--- config.mk ---
export PLATFORM = asap7
export DESIGN_NAME = apb_protocol_monitor
export DESIGN_NICKNAME = d
export VERILOG_FILES = /design/src/rtl/apb_protocol_monitor.sv
export SDC_FILE = /design/constraint.sdc
export NUM_CORES = 1
export LEC_CHECK = 0
export CAP_MARGIN = 15
export CORE_ASPECT_RATIO = 2
export CORE_MARGIN = 1.5
export CORE_UTILIZATION = 28
export CORNER = WC
export DETAILED_ROUTE_END_ITERATION = 10
export DONT_BUFFER_PORTS = 1
export PLACE_DENSITY = 0.48
export RECOVER_POWER = 100
export SLEW_MARGIN = 5
export SYNTH_ARGS = -nofsm -noshare
export SYNTH_HDL_FRONTEND = slang
export SYNTH_SLANG_ARGS = --single-unit
--- constraint.sdc ---
# times in ps, capacitances in fF
create_clock -name clk_i -period 630 [get_ports clk_i]
set_input_delay 94.5 -clock clk_i [delete_from_list [all_inputs] [get_ports clk_i]]
set_output_delay 94.5 -clock clk_i [all_outputs]
set_load 2 [all_outputs]
--- src/rtl/apb_protocol_monitor.sv ---
// ---------------------------------------------------------------------------
// apb_protocol_monitor
//
// Passive APB3 bus monitor and protocol checker. It watches a requester /
// completer pair and never drives the bus. It tracks the bus phase
// (IDLE / SETUP / ACCESS), flags protocol violations, counts completed
// transfers and violating cycles, and captures the last completed transfer.
//
// Optional feature macro: APB_MON_XCHK_EN
//   When defined, error bit [5] flags X/Z values on the bus. This check is
//   for simulation only.
//   When undefined, bit [5] is tied to 0 and no X logic is built.
//
// Parameters:
//   ADDR_W   paddr width
//   DATA_W   pwdata / prdata width
//   TIMEOUT  max consecutive wait cycles before a timeout error (>= 1)
//   CNT_W    width of the saturating transfer / violation counters
//
// Ports:
//   clk_i         clock; every input is sampled on the rising edge
//   reset         synchronous, active-high reset
//   psel, penable, pwrite, paddr, pwdata, prdata, pready   observed APB bus
//   clr_i         clears err_sticky_o, xfer_cnt_o and viol_cnt_o
//   err_pulse_o   per-check error flags, one-cycle pulse
//                 [0] SEQ  [1] SETUP  [2] STABLE  [3] DROP  [4] TIMEOUT  [5] XCHK
//   err_sticky_o  OR-accumulation of err_pulse_o until clr_i / reset
//   done_o        one-cycle pulse when a transfer completes
//   last_addr_o   paddr of the last completed transfer
//   last_data_o   pwdata (write) or prdata (read) of the last completed transfer
//   last_write_o  pwrite of the last completed transfer
//   xfer_cnt_o    completed transfers, saturating
//   viol_cnt_o    cycles with at least one error, saturating
// ---------------------------------------------------------------------------
module apb_protocol_monitor #(
    parameter int ADDR_W  = 3,
    parameter int DATA_W  = 8,
    parameter int TIMEOUT = 16,
    parameter int CNT_W   = 8
) (
    input  logic              clk_i,
    input  logic              reset,
    input  logic              psel,
    input  logic              penable,
    input  logic              pwrite,
    input  logic [ADDR_W-1:0] paddr,
    input  logic [DATA_W-1:0] pwdata,
    input  logic [DATA_W-1:0] prdata,
    input  logic              pready,
    input  logic              clr_i,
    output logic [5:0]        err_pulse_o,
    output logic [5:0]        err_sticky_o,
    output logic              done_o,
    output logic [ADDR_W-1:0] last_addr_o,
    output logic [DATA_W-1:0] last_data_o,
    output logic              last_write_o,
    output logic [CNT_W-1:0]  xfer_cnt_o,
    output logic [CNT_W-1:0]  viol_cnt_o
);

    localparam int WCNT_W = $clog2(TIMEOUT + 1);

    // The state is the bus phase seen at the previous clock edge.
    typedef enum logic [1:0] {
        ST_IDLE,
        ST_SETUP,
        ST_ACCESS
    } state_t;

    state_t            state;
    logic [WCNT_W-1:0] wait_cnt;
    logic [ADDR_W-1:0] lat_addr;
    logic              lat_write;
    logic [DATA_W-1:0] lat_wdata;

    logic              sel_en;
    logic              changed;
    logic              complete;
    logic [WCNT_W-1:0] wait_next;
    logic              wait_timeout;
    logic              xchk;
    logic [5:0]        err_now;
    logic [CNT_W-1:0]  xfer_base;
    logic [CNT_W-1:0]  viol_base;
    logic [5:0]        sticky_base;

    assign sel_en       = psel & penable;
    assign complete     = (state != ST_IDLE) & sel_en & pready;
    assign wait_next    = wait_cnt + WCNT_W'(1);
    assign wait_timeout = (wait_next == WCNT_W'(TIMEOUT));

    // Write data only matters for writes; a read may drive anything on pwdata.
    assign changed = (paddr != lat_addr) | (pwrite != lat_write) |
                     (lat_write & (pwdata != lat_wdata));

`ifdef APB_MON_XCHK_EN
    // Control and address must always be known. Write data must be known
    // while a write is in SETUP or ACCESS. Read data only on a completing read.
    assign xchk = $isunknown({psel, penable, pwrite, paddr}) |
                  ((((state == ST_IDLE) & psel & ~penable & pwrite) |
                    ((state != ST_IDLE) & lat_write)) & $isunknown(pwdata)) |
                  (complete & ~pwrite & $isunknown(prdata));
`else
    assign xchk = 1'b0;
`endif

    // Error vector for the current cycle, derived from the phase we are leaving.
    always_comb begin
        err_now = '0;
        case (state)
            ST_IDLE: begin
                err_now[0] = penable;
            end
            ST_SETUP: begin
                if (sel_en) begin
                    err_now[2] = changed;
                    // Entering ACCESS with pready low is already the first wait cycle.
                    err_now[4] = ~pready & (TIMEOUT == 1);
                end else begin
                    err_now[1] = 1'b1;
                end
            end
            ST_ACCESS: begin
                if (sel_en) begin
                    err_now[2] = changed;
                    err_now[4] = ~pready & wait_timeout;
                end else begin
                    err_now[3] = 1'b1;
                end
            end
            default: begin
                err_now = '0;
            end
        endcase
        err_now[5] = xchk;
    end

    // A clear takes effect first; the event of the same cycle is then applied.
    assign xfer_base   = clr_i ? '0 : xfer_cnt_o;
    assign viol_base   = clr_i ? '0 : viol_cnt_o;
    assign sticky_base = clr_i ? '0 : err_sticky_o;

    always_ff @(posedge clk_i) begin
        if (reset) begin
            state        <= ST_IDLE;
            wait_cnt     <= '0;
            lat_addr     <= '0;
            lat_write    <= 1'b0;
            lat_wdata    <= '0;
            err_pulse_o  <= '0;
            err_sticky_o <= '0;
            done_o       <= 1'b0;
            last_addr_o  <= '0;
            last_data_o  <= '0;
            last_write_o <= 1'b0;
            xfer_cnt_o   <= '0;
            viol_cnt_o   <= '0;
        end else begin
            err_pulse_o  <= err_now;
            err_sticky_o <= sticky_base | err_now;
            done_o       <= complete;

            if (complete) begin
                last_addr_o  <= paddr;
                last_write_o <= pwrite;
                last_data_o  <= pwrite ? pwdata : prdata;
            end

            if (complete && !(&xfer_base)) begin
                xfer_cnt_o <= xfer_base + CNT_W'(1);
            end else begin
                xfer_cnt_o <= xfer_base;
            end

            if ((|err_now) && !(&viol_base)) begin
                viol_cnt_o <= viol_base + CNT_W'(1);
            end else begin
                viol_cnt_o <= viol_base;
            end

            case (state)
                ST_IDLE: begin
                    wait_cnt <= '0;
                    if (psel && !penable) begin
                        state     <= ST_SETUP;
                        lat_addr  <= paddr;
                        lat_write <= pwrite;
                        lat_wdata <= pwdata;
                    end
                end
                ST_SETUP: begin
                    if (sel_en && !pready) begin
                        state    <= ST_ACCESS;
                        wait_cnt <= WCNT_W'(1);
                    end else begin
                        state    <= ST_IDLE;
                        wait_cnt <= '0;
                    end
                end
                ST_ACCESS: begin
                    if (sel_en && !pready) begin
                        wait_cnt <= wait_next;
                    end else begin
                        state    <= ST_IDLE;
                        wait_cnt <= '0;
                    end
                end
                default: begin
                    state    <= ST_IDLE;
                    wait_cnt <= '0;
                end
            endcase

            // Any violation abandons the transfer being tracked.
            if (|err_now) begin
                state    <= ST_IDLE;
                wait_cnt <= '0;
            end
        end
    end

endmodule
---- Word-level counts from Yosys, hierarchy flattened ----
Index checks and enable logic that the tools add are counted.
cells by class
  add/subtract/negate cells ............... 3
  mux-type cells .......................... 21
  equal/unequal tests ..................... 8
  reduce and logical (&&, ||, !) cells .... 17
  bitwise gates (word level) .............. 9
operators with widths
  cell                                                              count
  8-bit two-way mux                                                 5
  8-bit by 1-bit adder with 8-bit output (second input constant)    2
  8-bit AND reduction                                               2
  5-bit one-hot mux with 2 select lines                             1
  1-bit two-way mux                                                 9
  8-bit inequality test                                             1
  2-bit two-way mux                                                 3
  6-bit two-way mux                                                 1
  6-bit by 5-bit bitwise OR with 6-bit output                       1
  2-bit one-hot mux with 3 select lines                             1
  6-bit OR reduction                                                1
  5-bit by 1-bit adder with 5-bit output (second input constant)    1
  1-bit AND                                                         5
  5-bit == test (second input constant)                             1
  5-bit two-way mux                                                 1
  5-bit OR reduction                                                1
  1-bit logical AND                                                 4
  1-bit logical NOT                                                 4
  2-bit inequality test (second input constant)                     2
  2-bit AND reduction                                               2
  3-bit inequality test                                             1
  2-bit by 1-bit == test with 1-bit output (second input constant)  1
  2-bit == test (second input constant)                             1
  2-bit logical NOT                                                 1
  5 further kinds                                                   6
storage, ports and cells
  register bits after elaboration ......... 60
  word-level logic and storage cells ...... 72
  output and inout port bits .............. 41

---- Logic depth before layout (Yosys ltp) ----
Gate-level depths: netlist of run 1.
  word-level depth ........................ 8
  gate-level depth with buffers ........... 9

---- Worst setup path before layout of run 1 ----
No wires, ideal clock.
  path kind ............................... flip-flop to flip-flop
  start ................................... register wait_cnt[0]
  end ..................................... register viol_cnt_o[6]
  path slack .............................. 133.5 ps
  arrival ................................. 466.7 ps
  period minus slack after synthesis ...... 496.5 ps
  cell stages (with the launch flop) ...... 9
  cells stage by stage .................... DFFHQNx1 -> OR4x1 -> OR5x1 -> OA21x2 -> OA211x2 -> BUFx6f -> BUFx12f -> OR4x1 -> OAI21x1
between the ends
  word-level cells in the longest chain between the ends .. 8
RTL lines
  element                                 RTL line  RTL
  start, declared                         71        logic [WCNT_W-1:0] wait_cnt;
  start signal, assigned                  202       wait_cnt <= wait_next;
  5-bit by 1-bit adder with 5-bit output  89        assign wait_next = wait_cnt + WCNT_W'(1);
  5-bit == test                           90        assign wait_timeout = (wait_next == WCNT_W'(TIMEOUT));
  1-bit AND                               126       err_now[4] = ~pready & wait_timeout;
  1-bit two-way mux                       124       if (sel_en) begin
  1-bit two-way mux                       n/a
  5-bit OR reduction                      n/a
  1-bit logical AND                       175       if ((|err_now) && !(&viol_base)) begin
  8-bit two-way mux                       175
  end signal, assigned                    176       viol_cnt_o <= viol_base + CNT_W'(1);
  end signal, assigned                    178       viol_cnt_o <= viol_base;
  end, declared                           58        output logic [CNT_W-1:0] viol_cnt_o
Every way passes these cells.
A chain may end at the register's enable or synchronous reset.

---- Worst setup path in the final report of run 1 ----
  start ................................... register wait_cnt[0]
  end ..................................... register viol_cnt_o[2]
The elaborated chain is that of the path after synthesis.

==> run_summary.xml, run 1 <==
<?xml version="1.0" encoding="UTF-8"?>
<metrics>
  <group name="status">
    <metric name="result_of_the_run" unit="">finished, final reports clean</metric>
  </group>
  <group name="layout">
    <metric name="area_growth_from_synthesis_to_final_layout" unit="%">7.47</metric>
    <metric name="n_antenna_cell" unit="">0</metric>
    <metric name="layout.filler_cells" unit="">726</metric>
    <metric name="final_core_util" unit="%">30.7</metric>
    <metric name="final_layout_size_suffix_gt1_share" unit="%">28.4</metric>
    <metric name="layout.cells.most_common_list" unit="">DFFHQNx1, INVx1, NAND2x1, OA211x2, OR3x1</metric>
    <metric name="layout.cells.most_common" unit="">DFFHQNx1</metric>
    <metric name="finalNetCount" unit="">341</metric>
  </group>
  <group name="yosys">
    <metric name="synthesis.area" unit="um2">43.2</metric>
    <metric name="yosys_warnings" unit="">1</metric>
    <metric name="synth_seq_cells" unit="">58</metric>
    <metric name="post_synth.cell_area_avg" unit="um2">0.128</metric>
    <metric name="syn-instance-count" unit="">336</metric>
    <metric name="synth.yosys.seq_area_share" unit="%">39.2</metric>
    <metric name="netlist-cell-type-count" unit="">34</metric>
  </group>
  <group name="setup_path">
    <metric name="critical_path_peak_fanout" unit="">15</metric>
    <metric name="worst-setup-path-type" unit="">reg -&gt; reg</metric>
    <metric name="timing.critical_path.arrival" unit="ps">598</metric>
    <metric name="worstSetupStartpointType" unit="">register</metric>
    <metric name="timing.critical_path.to_type" unit="">register</metric>
    <metric name="cp_required" unit="ps">699</metric>
  </group>
  <group name="die">
    <metric name="core_region_area" unit="um2">151</metric>
    <metric name="die_area" unit="um2">242</metric>
    <metric name="floorplan.initialDensity" unit="%">28.5</metric>
    <metric name="chip_width" unit="um">11.8</metric>
    <metric name="placement_rows" unit="">64</metric>
    <metric name="num_io_pins" unit="">67</metric>
    <metric name="floorplan.die.height" unit="um">20.6</metric>
  </group>
  <group name="power">
    <metric name="power.share.switching" unit="%">23.2</metric>
    <metric name="worst_ir_drop_vdd" unit="mV">1.10</metric>
    <metric name="power-per-cell-area" unit="nW/um2">4080</metric>
    <metric name="switching_power" unit="uW">43.9</metric>
    <metric name="power_frac_comb" unit="%">7.7</metric>
    <metric name="intPower" unit="uW">145</metric>
    <metric name="sequentialPowerShare" unit="%">47.5</metric>
    <metric name="clock_power_share" unit="%">44.8</metric>
    <metric name="leakagePower" unit="uW">0.519</metric>
  </group>
  <group name="route">
    <metric name="via_per_inst" unit="">5.80</metric>
    <metric name="drt_first_pass_iters" unit="">3</metric>
    <metric name="antenna_viol_nets_final" unit="">0</metric>
    <metric name="drt-total-wl" unit="um">903</metric>
    <metric name="drt-wirelength-per-cell" unit="um">2.02</metric>
    <metric name="drtIter0Drc" unit="">59</metric>
    <metric name="drcViolationCount" unit="">0</metric>
    <metric name="route.vias.total" unit="">2600</metric>
  </group>
  <group name="sta">
    <metric name="timing.final.crit_share" unit="%">84.0</metric>
    <metric name="totalNegativeSetupSlack" unit="ps">0</metric>
    <metric name="finalClockSkew" unit="ps">7.89</metric>
    <metric name="slew_headroom" unit="%">49.9</metric>
    <metric name="report.final.setup_viol" unit="">0</metric>
    <metric name="final_max_slew_viol_count" unit="">0</metric>
    <metric name="rsz0062_at_grt" unit="">false</metric>
    <metric name="finalHoldViolCount" unit="">0</metric>
    <metric name="timing_worst_slew_pin_value" unit="ps">160</metric>
    <metric name="highest_clock_rate" unit="MHz">1890</metric>
    <metric name="finalCriticalPeriod" unit="ps">529</metric>
  </group>
  <group name="clocking">
    <metric name="tritoncts" unit="">done</metric>
    <metric name="clock_sinks" unit="">58</metric>
    <metric name="cts_buffers" unit="">9</metric>
    <metric name="cts.repair_timing.setup_buffer_count" unit="">0</metric>
    <metric name="cts_hold_repair.buffers" unit="">1</metric>
    <metric name="worst_setup_hold_path_clk_slew" unit="ps">33</metric>
    <metric name="clockBufferDepth" unit="">2</metric>
    <metric name="cts_max_level" unit="">3</metric>
    <metric name="ctsRootBufferMaster" unit="">BUFx4</metric>
    <metric name="cts_repair_resize_count" unit="">0</metric>
    <metric name="worst_skew_pair.late_latency" unit="ps">93</metric>
  </group>
  <group name="flow_run">
    <metric name="number_of_max_capacitance_violations_reported" unit="">0</metric>
  </group>
  <group name="worst_hold_path">
    <metric name="holdCritPathClass" unit="">in -&gt; reg</metric>
  </group>
  <group name="global_routing">
    <metric name="grt_max_degree" unit="">27</metric>
    <metric name="total_global_routing_overflow" unit="">0</metric>
    <metric name="grt_pass1_vias" unit="">2564</metric>
    <metric name="grt_first_pass_wirelength" unit="mm">1.36</metric>
    <metric name="grt_usage" unit="%">4.65</metric>
  </group>
  <group name="placement">
    <metric name="rd_place_congestion" unit="">0.543</metric>
    <metric name="numPortBuffers" unit="">0</metric>
    <metric name="dp.final_hpwl" unit="um">673</metric>
  </group>
</metrics>
per-stage QoR:
| stage | cells | setup WS [ps] | total power (uW) | hold slack, ps | instance area (um2) |
|---|---|---|---|---|---|
| final | 448 | 101 | 189 | 8.16 | 46.4 |
| after global routing | 448 | 92.0 | 195 | 0.197 | 46.4 |
| after CTS | 448 | 103 | 191 | 4.17 | 46.4 |
| after detailed placement | 431 | 108 | 107 | 84.0 | 44.1 |
| after global placement | 431 | 112 | 107 | 83.0 | 44.1 |
| after floorplan | 337 | 133 | 110 | 79.7 | 43.2 |
final timing paths:
kind / from / depth (start not counted) / endpoint / slack [ps]
worst max-delay path: wait_cnt[0] / 6 / viol_cnt_o[2] / 101
worst min-delay path: penable / 1 / err_pulse_o[0] / 8
worst max register to register: wait_cnt[0] / 6 / viol_cnt_o[2] / 101
worst min register to register: xfer_cnt_o[7] / 1 / xfer_cnt_o[7] / 83
flip-flops by register name, indices dropped and copies added (netlist names):
signal	flops
lat_addr	3
lat_write	1
err_pulse_o	5
last_addr_o	3
state	2
lat_wdata	8
last_write_o	1
err_sticky_o	5
done_o	1
xfer_cnt_o	8
viol_cnt_o	8
last_data_o	8
wait_cnt	5
logic make-up after synthesis:
group | count (synthesis) | share of synthesized area, %
and+or+nand+nor | 101 | 22.5
buffers and inverters | 92 | 12.7
AOI/OAI and AO/OA | 67 | 19.2
DFF | 58 | 39.2
xor gates and xnor gates | 17 | 6.32
other | 1 | 0.101
area by class of cell:
type / count / area [um2] / share of cell area [%]
clock buffers: 12 / 1.91 / 4.12
clock inverters: 4 / 0.321 / 0.692
inverters: 55 / 2.41 / 5.19
multi-input cells: 185 / 20.7 / 44.7
flip-flops and latches: 58 / 16.9 / 36.5
well taps: 128 / 3.73 / 8.05
tie cells: 2 / 0.0875 / 0.189
repair buffers: 4 / 0.292 / 0.629
power groups by stage:
stage	logic [uW]	registers, uW	clock network (uW)
floorplan	17.4	93.0	0
global placement	14.1	93.2	0
detailed placement	14.2	93.2	0
CTS	14.9	89.9	86.1
global route	15.5	89.9	89.1
finish	14.6	89.9	84.7
cells in the mapped netlist:
cell type	instances	area [um2]
BUFx2	32	2.33
OA211x2	26	3.03
INVx1	54	2.36
NOR3x1	4	0.642
NOR2x1	11	0.962
BUFx3	2	0.175
XNOR2x2	6	0.962
OAI21x1	8	0.933
AND3x1	7	0.612
AO21x1	7	0.612
AND5x1	1	0.117
OAI22x1	1	0.146
BUFx6f	2	0.292
OA21x2	5	0.510
INVx2	1	0.0583
AO32x1	1	0.117
AOI21x1	8	0.933
DFFHQNx1	58	16.9
TIELOx1	1	0.0437
OR5x2	3	0.394
BUFx12f	1	0.262
AND4x1	5	0.510
AOI211x1	10	1.75
NAND3x1	2	0.321
OR2x2	9	0.787
OR5x1	3	0.350
OR3x1	14	1.22
AND2x2	8	0.700
NAND2x1	26	2.27
XOR2x2	11	1.76
OR4x2	1	0.117
OR4x1	6	0.612
AO211x2	1	0.233
AND3x2	1	0.102
critical path, cell delays in order (launching register included):
cell,delay [ps]
DFFHQNx1,105
OR4x1,84
OR5x1,76
OA21x2,30
OA211x2,95
OR5x2,98
OAI21x1,15
metal layers:
metal	up-vias	wire [um]	global-route usage [%]
M1	1054	-	-
M2	1388	314	8.35
M3	117	457	9.54
M4	41	77	2.02
M5	0	54	2.79
M6	0	0	0
M7	-	0	0
No activity file was read; power rests on OpenSTA's default activity.
==> run 2: changes to the inputs <==
--- a/config.mk
+++ b/config.mk
@@ -5,6 +5,7 @@
 export SDC_FILE = /design/constraint.sdc
 export NUM_CORES = 1
 export LEC_CHECK = 0
+export ABC_AREA = 1
 export CAP_MARGIN = 15
 export CORE_ASPECT_RATIO = 2
 export CORE_MARGIN = 1.5
==> constraint.sdc (replaced) <==
# times in ps, capacitances in fF
create_clock -name clk_i -period 550 [get_ports clk_i]
set_input_delay 82.5 -clock clk_i [delete_from_list [all_inputs] [get_ports clk_i]]
set_output_delay 82.5 -clock clk_i [all_outputs]
set_load 2 [all_outputs]
==> run 2 against run 1 <==
- sequential power increased by 15%
- routed wire length increased by 6.9%
- critical path depth increased by 4
- power increased by 16%
- largest power group unchanged
==> run_summary.xml, run 2 <==
<?xml version="1.0" encoding="UTF-8"?>
<metrics>
  <group name="worst_hold_path">
    <metric name="holdCritPathClass" unit="">in -&gt; reg</metric>
    <metric name="hp-start" unit="">clr_i</metric>
  </group>
  <group name="power">
    <metric name="leakagePower" unit="uW">0.553</metric>
    <metric name="worst_ir_drop_vdd" unit="mV">1.10</metric>
    <metric name="power-per-cell-area" unit="nW/um2">4390</metric>
  </group>
  <group name="yosys">
    <metric name="synth_seq_cells" unit="">58</metric>
    <metric name="synth.yosys.seq_area_share" unit="%">36.9</metric>
    <metric name="netlist-cell-type-count" unit="">30</metric>
    <metric name="syn-instance-count" unit="">365</metric>
    <metric name="synthesis.area" unit="um2">45.8</metric>
    <metric name="ys_async_sr_fraction" unit="%">0</metric>
    <metric name="post_synth.cell_area_avg" unit="um2">0.125</metric>
    <metric name="yosys_warnings" unit="">1</metric>
    <metric name="synth.largest_area_cell" unit="">DFFHQNx1</metric>
    <metric name="yosysMostFrequentCell" unit="">DFFHQNx1</metric>
    <metric name="synth_top_cell_area_share" unit="%">36.9</metric>
    <metric name="postSynth.topFlopCell" unit="">DFFHQNx1</metric>
    <metric name="synth.top_cells.by_count" unit="">DFFHQNx1, INVx1, NOR2x1, NAND2x1, OA21x2</metric>
    <metric name="synthTopCellsByArea" unit="">DFFHQNx1, NOR2x1, OA21x2, INVx1, NAND2x1</metric>
  </group>
  <group name="setup_path">
    <metric name="crit-reg2reg-capture" unit="">viol_cnt_o[6]</metric>
    <metric name="worstSetupStartpointType" unit="">register</metric>
    <metric name="timing.critical_path.arrival" unit="ps">539</metric>
    <metric name="cp_required" unit="ps">619</metric>
    <metric name="rr_startpoint" unit="">wait_cnt[0]</metric>
    <metric name="critical_path_peak_fanout" unit="">10</metric>
    <metric name="reg2reg_slack" unit="ps">80</metric>
    <metric name="endpoint" unit="">viol_cnt_o[6]</metric>
    <metric name="critPathLaunch" unit="">wait_cnt[0]</metric>
    <metric name="timing.reg2reg.worst_path_depth" unit="">10</metric>
    <metric name="timing.critical_path.to_type" unit="">register</metric>
    <metric name="worst-setup-path-type" unit="">reg -&gt; reg</metric>
  </group>
  <group name="clocking">
    <metric name="clock_sinks" unit="">58</metric>
    <metric name="clockBufferDepth" unit="">2</metric>
    <metric name="cts_hold_repair.buffers" unit="">3</metric>
    <metric name="worst_skew_pair.late_latency" unit="ps">91</metric>
    <metric name="cts_max_level" unit="">3</metric>
    <metric name="worst_setup_hold_path_clk_slew" unit="ps">34</metric>
    <metric name="tritoncts" unit="">done</metric>
    <metric name="cts_buffers" unit="">9</metric>
    <metric name="ctsRootBufferMaster" unit="">BUFx4</metric>
    <metric name="cts_repair_resize_count" unit="">0</metric>
    <metric name="cts.repair_timing.setup_buffer_count" unit="">0</metric>
  </group>
  <group name="layout">
    <metric name="final_layout_size_suffix_gt1_share" unit="%">31.6</metric>
    <metric name="layout.filler_cells" unit="">822</metric>
    <metric name="fin_cells" unit="">496</metric>
    <metric name="n_antenna_cell" unit="">0</metric>
    <metric name="finalNetCount" unit="">385</metric>
    <metric name="layout.cells.most_common" unit="">DFFHQNx1</metric>
    <metric name="layout.cells.most_common_list" unit="">DFFHQNx1, INVx1, NOR2x1</metric>
    <metric name="final_core_util" unit="%">31.0</metric>
    <metric name="area_growth_from_synthesis_to_final_layout" unit="%">8.91</metric>
  </group>
  <group name="placement">
    <metric name="placedCellCount" unit="">476</metric>
    <metric name="pre_cts_ws" unit="ps">101</metric>
    <metric name="rd_place_congestion" unit="">0.492</metric>
    <metric name="dp.final_hpwl" unit="um">755</metric>
    <metric name="numPortBuffers" unit="">0</metric>
  </group>
  <group name="die">
    <metric name="num_io_pins" unit="">67</metric>
    <metric name="core_region_area" unit="um2">161</metric>
    <metric name="chip_width" unit="um">12.0</metric>
    <metric name="floorplan.initialDensity" unit="%">28.5</metric>
    <metric name="placement_rows" unit="">66</metric>
    <metric name="floorplan.die.height" unit="um">21.1</metric>
    <metric name="die_area" unit="um2">254</metric>
  </group>
  <group name="sta">
    <metric name="timing.hold.ws" unit="ps">7.44</metric>
    <metric name="highest_clock_rate" unit="MHz">2130</metric>
    <metric name="totalNegativeSetupSlack" unit="ps">0</metric>
    <metric name="final_max_slew_viol_count" unit="">0</metric>
    <metric name="finalClockSkew" unit="ps">6.47</metric>
    <metric name="timing.final.crit_share" unit="%">85.5</metric>
    <metric name="slew_headroom" unit="%">31.1</metric>
    <metric name="report.final.setup_viol" unit="">0</metric>
    <metric name="timing_worst_slew_pin_value" unit="ps">220</metric>
    <metric name="worst_slack" unit="ps">79.7</metric>
    <metric name="finalHoldViolCount" unit="">0</metric>
    <metric name="finalCriticalPeriod" unit="ps">470</metric>
    <metric name="rsz0062_at_grt" unit="">false</metric>
  </group>
  <group name="route">
    <metric name="drt-wirelength-per-cell" unit="um">1.95</metric>
    <metric name="via_per_inst" unit="">5.51</metric>
    <metric name="routed-wl-m4" unit="um">77</metric>
    <metric name="drt-total-wl" unit="um">965</metric>
    <metric name="route.vias.total" unit="">2734</metric>
    <metric name="routedLengthm2" unit="um">316</metric>
    <metric name="antenna_viol_nets_final" unit="">0</metric>
    <metric name="drt_first_pass_iters" unit="">2</metric>
    <metric name="drtIter0Drc" unit="">21</metric>
    <metric name="drcViolationCount" unit="">0</metric>
    <metric name="m3_length" unit="um">507</metric>
  </group>
  <group name="global_routing">
    <metric name="total_global_routing_overflow" unit="">0</metric>
    <metric name="grt_first_pass_wirelength" unit="mm">1.47</metric>
    <metric name="grt_pass1_vias" unit="">2747</metric>
    <metric name="grt_usage" unit="%">4.80</metric>
    <metric name="grt_max_degree" unit="">37</metric>
  </group>
  <group name="flow_run">
    <metric name="number_of_max_capacitance_violations_reported" unit="">0</metric>
  </group>
  <group name="status">
    <metric name="result_of_the_run" unit="">finished, final reports clean</metric>
  </group>
</metrics>
==> run 2: cell types whose count changed after synthesis, moves of 6 or more <==
cell      previous run  this run
AND2x2               8        14
OA21x2               5        23
BUFx2               32        22
AOI211x1            10         1
OR3x1               14         5
OA211x2             26        12
AOI21x1              8        16
NOR2x2               0        11
NOR2x1              11        37
INVx2                1         7
AO21x1               7        19
NAND2x2              0         7
OR2x2                9         0
==> run 2: metrics by stage <==
step                total power [uW]  area, um2
floorplan                        132       45.8
global placement                 131       47.9
detailed placement               131       47.9
CTS                              222       50.2
global route                     226       49.9
finish                           219       49.9
==> run 2: worst min path at each step <==
stage	end	cells past startpoint
6_report	viol_cnt_o[2]	3
5_1_grt	viol_cnt_o[2]	3
4_1_cts	xfer_cnt_o[5]	2
3_5_place_dp	xfer_cnt_o[7]	1
3_3_place_gp	xfer_cnt_o[7]	1
2_1_floorplan	err_pulse_o[2]	1
==> run 2: critical path: stages, from the launching register on <==
cell	delay, ps
DFFHQNx1	104
NOR2x2	32
NAND2x1	38
NOR2x2	23
AND2x2	36
AO21x2	42
INVx1	25
AOI21x1	62
NAND2x2	38
NAND2x1	27
NOR2x2	18
==> run 2: kinds of logic after synthesis <==
family | Yosys count | share of synthesized area (%)
flops | 58 | 36.9
simple gates | 118 | 25.8
xor+xnor | 21 | 7.35
compound gates | 84 | 19.6
buf+inv | 83 | 10.2
other cells | 1 | 0.0955
==> run 2: final cells by class <==
| type | count | area (um2) | share of cell area, % |
|---|---|---|---|
| Clock buffer | 14 | 1.95 | 3.92 |
| Clock inverter | 2 | 0.146 | 0.292 |
| Inverter | 59 | 2.62 | 5.26 |
| Multi-Input combinational cell | 223 | 23.9 | 47.9 |
| Sequential cell | 58 | 16.9 | 33.9 |
| Tap cell | 132 | 3.85 | 7.72 |
| Tie cell | 2 | 0.0875 | 0.175 |
| Timing Repair Buffer | 6 | 0.437 | 0.877 |
==> run 2: report_power, final <==
group          total [uW]  switching [uW]  internal [uW]
Clock                91.2            37.0           54.2
Sequential            103            1.93            101
Combinational        25.0            12.2           12.4
==> run 2: per-layer routing <==
metal / track usage [%] / share of wire (%) / vias to the layer above
M7: 0 / 0 / -
M6: 0 / 0 / 0
M5: 2.45 / 6.5 / 0
M4: 2.25 / 8.0 / 43
M3: 10.5 / 53 / 119
M2: 8.11 / 33 / 1452
M1: - / - / 1120
==> run 3: changes to the inputs <==
--- a/config.mk
+++ b/config.mk
@@ -5,7 +5,6 @@
 export SDC_FILE = /design/constraint.sdc
 export NUM_CORES = 1
 export LEC_CHECK = 0
-export ABC_AREA = 1
 export CAP_MARGIN = 15
 export CORE_ASPECT_RATIO = 2
 export CORE_MARGIN = 1.5
==> run 3 against run 2 <==
- clock-buffer cell count decreased by 1
- combinational power is 31% lower
- cell count is 8.5% lower
- sequential share of layout area grew 2.7 points
- clock skew shrank 0.074 ps
- first-iteration DRC count rose by 110%
- core utilization shrank 0.51 points
- critical path type unchanged
- power down 14%
- routed wire length down 2.9%
==> run_summary.xml, run 3 (synthesis gave the netlist of run 1 again) <==
<?xml version="1.0" encoding="UTF-8"?>
<metrics>
  <group name="route">
    <metric name="drt-wirelength-per-cell" unit="um">2.06</metric>
    <metric name="m3_length" unit="um">470</metric>
    <metric name="drcViolationCount" unit="">0</metric>
    <metric name="drt_first_pass_iters" unit="">3</metric>
    <metric name="route.vias.total" unit="">2705</metric>
    <metric name="maxUsedRoutingLayer" unit="">M5</metric>
    <metric name="drtIter0Drc" unit="">44</metric>
    <metric name="via_per_inst" unit="">5.96</metric>
    <metric name="routedLengthm2" unit="um">335</metric>
    <metric name="antenna_viol_nets_final" unit="">0</metric>
    <metric name="drt-total-wl" unit="um">937</metric>
    <metric name="routed-wl-m4" unit="um">76</metric>
  </group>
  <group name="placement">
    <metric name="rd_place_congestion" unit="">0.542</metric>
    <metric name="pre_cts_ws" unit="ps">40.4</metric>
    <metric name="dp.final_hpwl" unit="um">696</metric>
    <metric name="placed_cell_area" unit="um2">44.4</metric>
    <metric name="numPortBuffers" unit="">0</metric>
    <metric name="placedCellCount" unit="">434</metric>
  </group>
  <group name="sta">
    <metric name="timing.final.crit_share" unit="%">95.1</metric>
    <metric name="report.final.setup_viol" unit="">0</metric>
    <metric name="finalCriticalPeriod" unit="ps">523</metric>
    <metric name="slew_headroom" unit="%">55.7</metric>
    <metric name="timing_worst_slew_pin_value" unit="ps">142</metric>
    <metric name="final_max_slew_viol_count" unit="">0</metric>
    <metric name="highest_clock_rate" unit="MHz">1910</metric>
    <metric name="totalNegativeSetupSlack" unit="ps">0</metric>
    <metric name="finalClockSkew" unit="ps">6.39</metric>
    <metric name="finalHoldViolCount" unit="">0</metric>
    <metric name="timing.hold.ws" unit="ps">3.53</metric>
    <metric name="worst_slack" unit="ps">26.9</metric>
    <metric name="rsz0062_at_grt" unit="">false</metric>
  </group>
  <group name="power">
    <metric name="worst_ir_drop_vdd" unit="mV">0.871</metric>
    <metric name="leakagePower" unit="uW">0.510</metric>
    <metric name="intPower" unit="uW">144</metric>
    <metric name="power-per-cell-area" unit="nW/um2">4100</metric>
    <metric name="sequentialPowerShare" unit="%">54.4</metric>
    <metric name="switching_power" unit="uW">45.1</metric>
    <metric name="power_frac_comb" unit="%">9.1</metric>
    <metric name="clock_power_share" unit="%">36.5</metric>
    <metric name="power.share.switching" unit="%">23.8</metric>
  </group>
  <group name="worst_hold_path">
    <metric name="holdCritPathClass" unit="">in -&gt; reg</metric>
    <metric name="min_path_cells" unit="">2</metric>
  </group>
  <group name="die">
    <metric name="floorplan.die.height" unit="um">20.6</metric>
    <metric name="num_io_pins" unit="">67</metric>
    <metric name="chip_width" unit="um">11.8</metric>
    <metric name="placement_rows" unit="">64</metric>
    <metric name="die_area" unit="um2">242</metric>
    <metric name="core_region_area" unit="um2">151</metric>
    <metric name="floorplan.initialDensity" unit="%">28.5</metric>
  </group>
  <group name="clocking">
    <metric name="tritoncts" unit="">done</metric>
    <metric name="cts_max_level" unit="">3</metric>
    <metric name="cts_buffers" unit="">9</metric>
    <metric name="clockBufferDepth" unit="">2</metric>
    <metric name="worst_setup_hold_path_clk_slew" unit="ps">32</metric>
    <metric name="worst_skew_pair.late_latency" unit="ps">89</metric>
    <metric name="cts.repair_timing.setup_buffer_count" unit="">0</metric>
    <metric name="cts_repair_resize_count" unit="">0</metric>
    <metric name="ctsRootBufferMaster" unit="">BUFx4</metric>
    <metric name="clock_sinks" unit="">58</metric>
    <metric name="cts_hold_repair.buffers" unit="">2</metric>
  </group>
  <group name="layout">
    <metric name="final_design_area_no_fill" unit="um2">46.1</metric>
    <metric name="finalNetCount" unit="">348</metric>
    <metric name="n_antenna_cell" unit="">0</metric>
    <metric name="layout.cells.most_common" unit="">DFFHQNx1</metric>
    <metric name="layout.cells.most_common_list" unit="">DFFHQNx1, INVx1, NAND2x1, OA211x2</metric>
    <metric name="fin_cells" unit="">454</metric>
    <metric name="area_growth_from_synthesis_to_final_layout" unit="%">6.93</metric>
    <metric name="final_layout_size_suffix_gt1_share" unit="%">29.8</metric>
  </group>
  <group name="setup_path">
    <metric name="critPathLaunch" unit="">wait_cnt[1]</metric>
    <metric name="endpoint" unit="">viol_cnt_o[0]</metric>
    <metric name="timing.reg2reg.worst_path_depth" unit="">7</metric>
    <metric name="worstSetupStartpointType" unit="">register</metric>
    <metric name="reg2reg_slack" unit="ps">27</metric>
    <metric name="timing.critical_path.arrival" unit="ps">586</metric>
    <metric name="cp_required" unit="ps">613</metric>
    <metric name="worst-setup-path-type" unit="">reg -&gt; reg</metric>
    <metric name="rr_startpoint" unit="">wait_cnt[1]</metric>
    <metric name="crit-reg2reg-capture" unit="">viol_cnt_o[0]</metric>
    <metric name="timing.critical_path.to_type" unit="">register</metric>
    <metric name="critical_path_peak_fanout" unit="">9</metric>
  </group>
  <group name="global_routing">
    <metric name="grt_usage" unit="%">4.72</metric>
    <metric name="grt_pass1_vias" unit="">2582</metric>
    <metric name="grt_max_degree" unit="">20</metric>
    <metric name="grt_first_pass_wirelength" unit="mm">1.41</metric>
    <metric name="total_global_routing_overflow" unit="">0</metric>
  </group>
  <group name="flow_run">
    <metric name="number_of_max_capacitance_violations_reported" unit="">0</metric>
  </group>
  <group name="status">
    <metric name="result_of_the_run" unit="">finished, final reports clean</metric>
  </group>
</metrics>
[run 3: worst max-delay path, cell delays in order, from the launching register on]
cell,delay [ps]
DFFHQNx1,102
OR4x1,79
OR5x1,77
OA21x2,30
OA211x2,79
BUFx2,59
OR3x1,51
AOI21x1,18
[run 3: power by group through the flow]
| stage | logic [uW] | clock network, uW | registers (uW) |
|---|---|---|---|
| finish | 17.3 | 69.0 | 103 |
| global route | 18.4 | 73.5 | 103 |
| CTS | 17.4 | 70.9 | 103 |
| detailed placement | 16.5 | 0 | 107 |
| global placement | 16.4 | 0 | 107 |
| floorplan | 19.8 | 0 | 107 |
[run 3: metal layers]
metal | vias to the layer above | GRT usage, %
M1 | 1067 | -
M2 | 1453 | 8.70
M3 | 143 | 9.64
M4 | 42 | 2.15
M5 | 0 | 2.58
M6 | 0 | 0
M7 | - | 0
[run 3: area by class of cell]
type	instances	area, um2
tap	128	3.73
clock buffer	13	1.34
tie	2	0.0875
multi-input combinational	185	20.7
fill	729	105
inverter	55	2.41
timing repair buffer	11	0.802
clock inverter	2	0.146
sequential	58	16.9
[run 3: how the worst min path moves through the flow]
stage	slack, ps	start	end
floorplan	80	xfer_cnt_o[7]	xfer_cnt_o[7]
global placement	79	reset	viol_cnt_o[0]
detailed placement	79	reset	viol_cnt_o[0]
CTS	0.2	reset	viol_cnt_o[6]
global route	1	reset	viol_cnt_o[6]
finish	4	reset	viol_cnt_o[6]
[run 3: metrics by stage]
stage | total power [uW] | util, %
final | 189 | 30.5
after detailed placement | 123 | 29.4
after CTS | 191 | 30.5
after floorplan | 126 | -
after global placement | 123 | 29.4
after global routing | 195 | 30.5
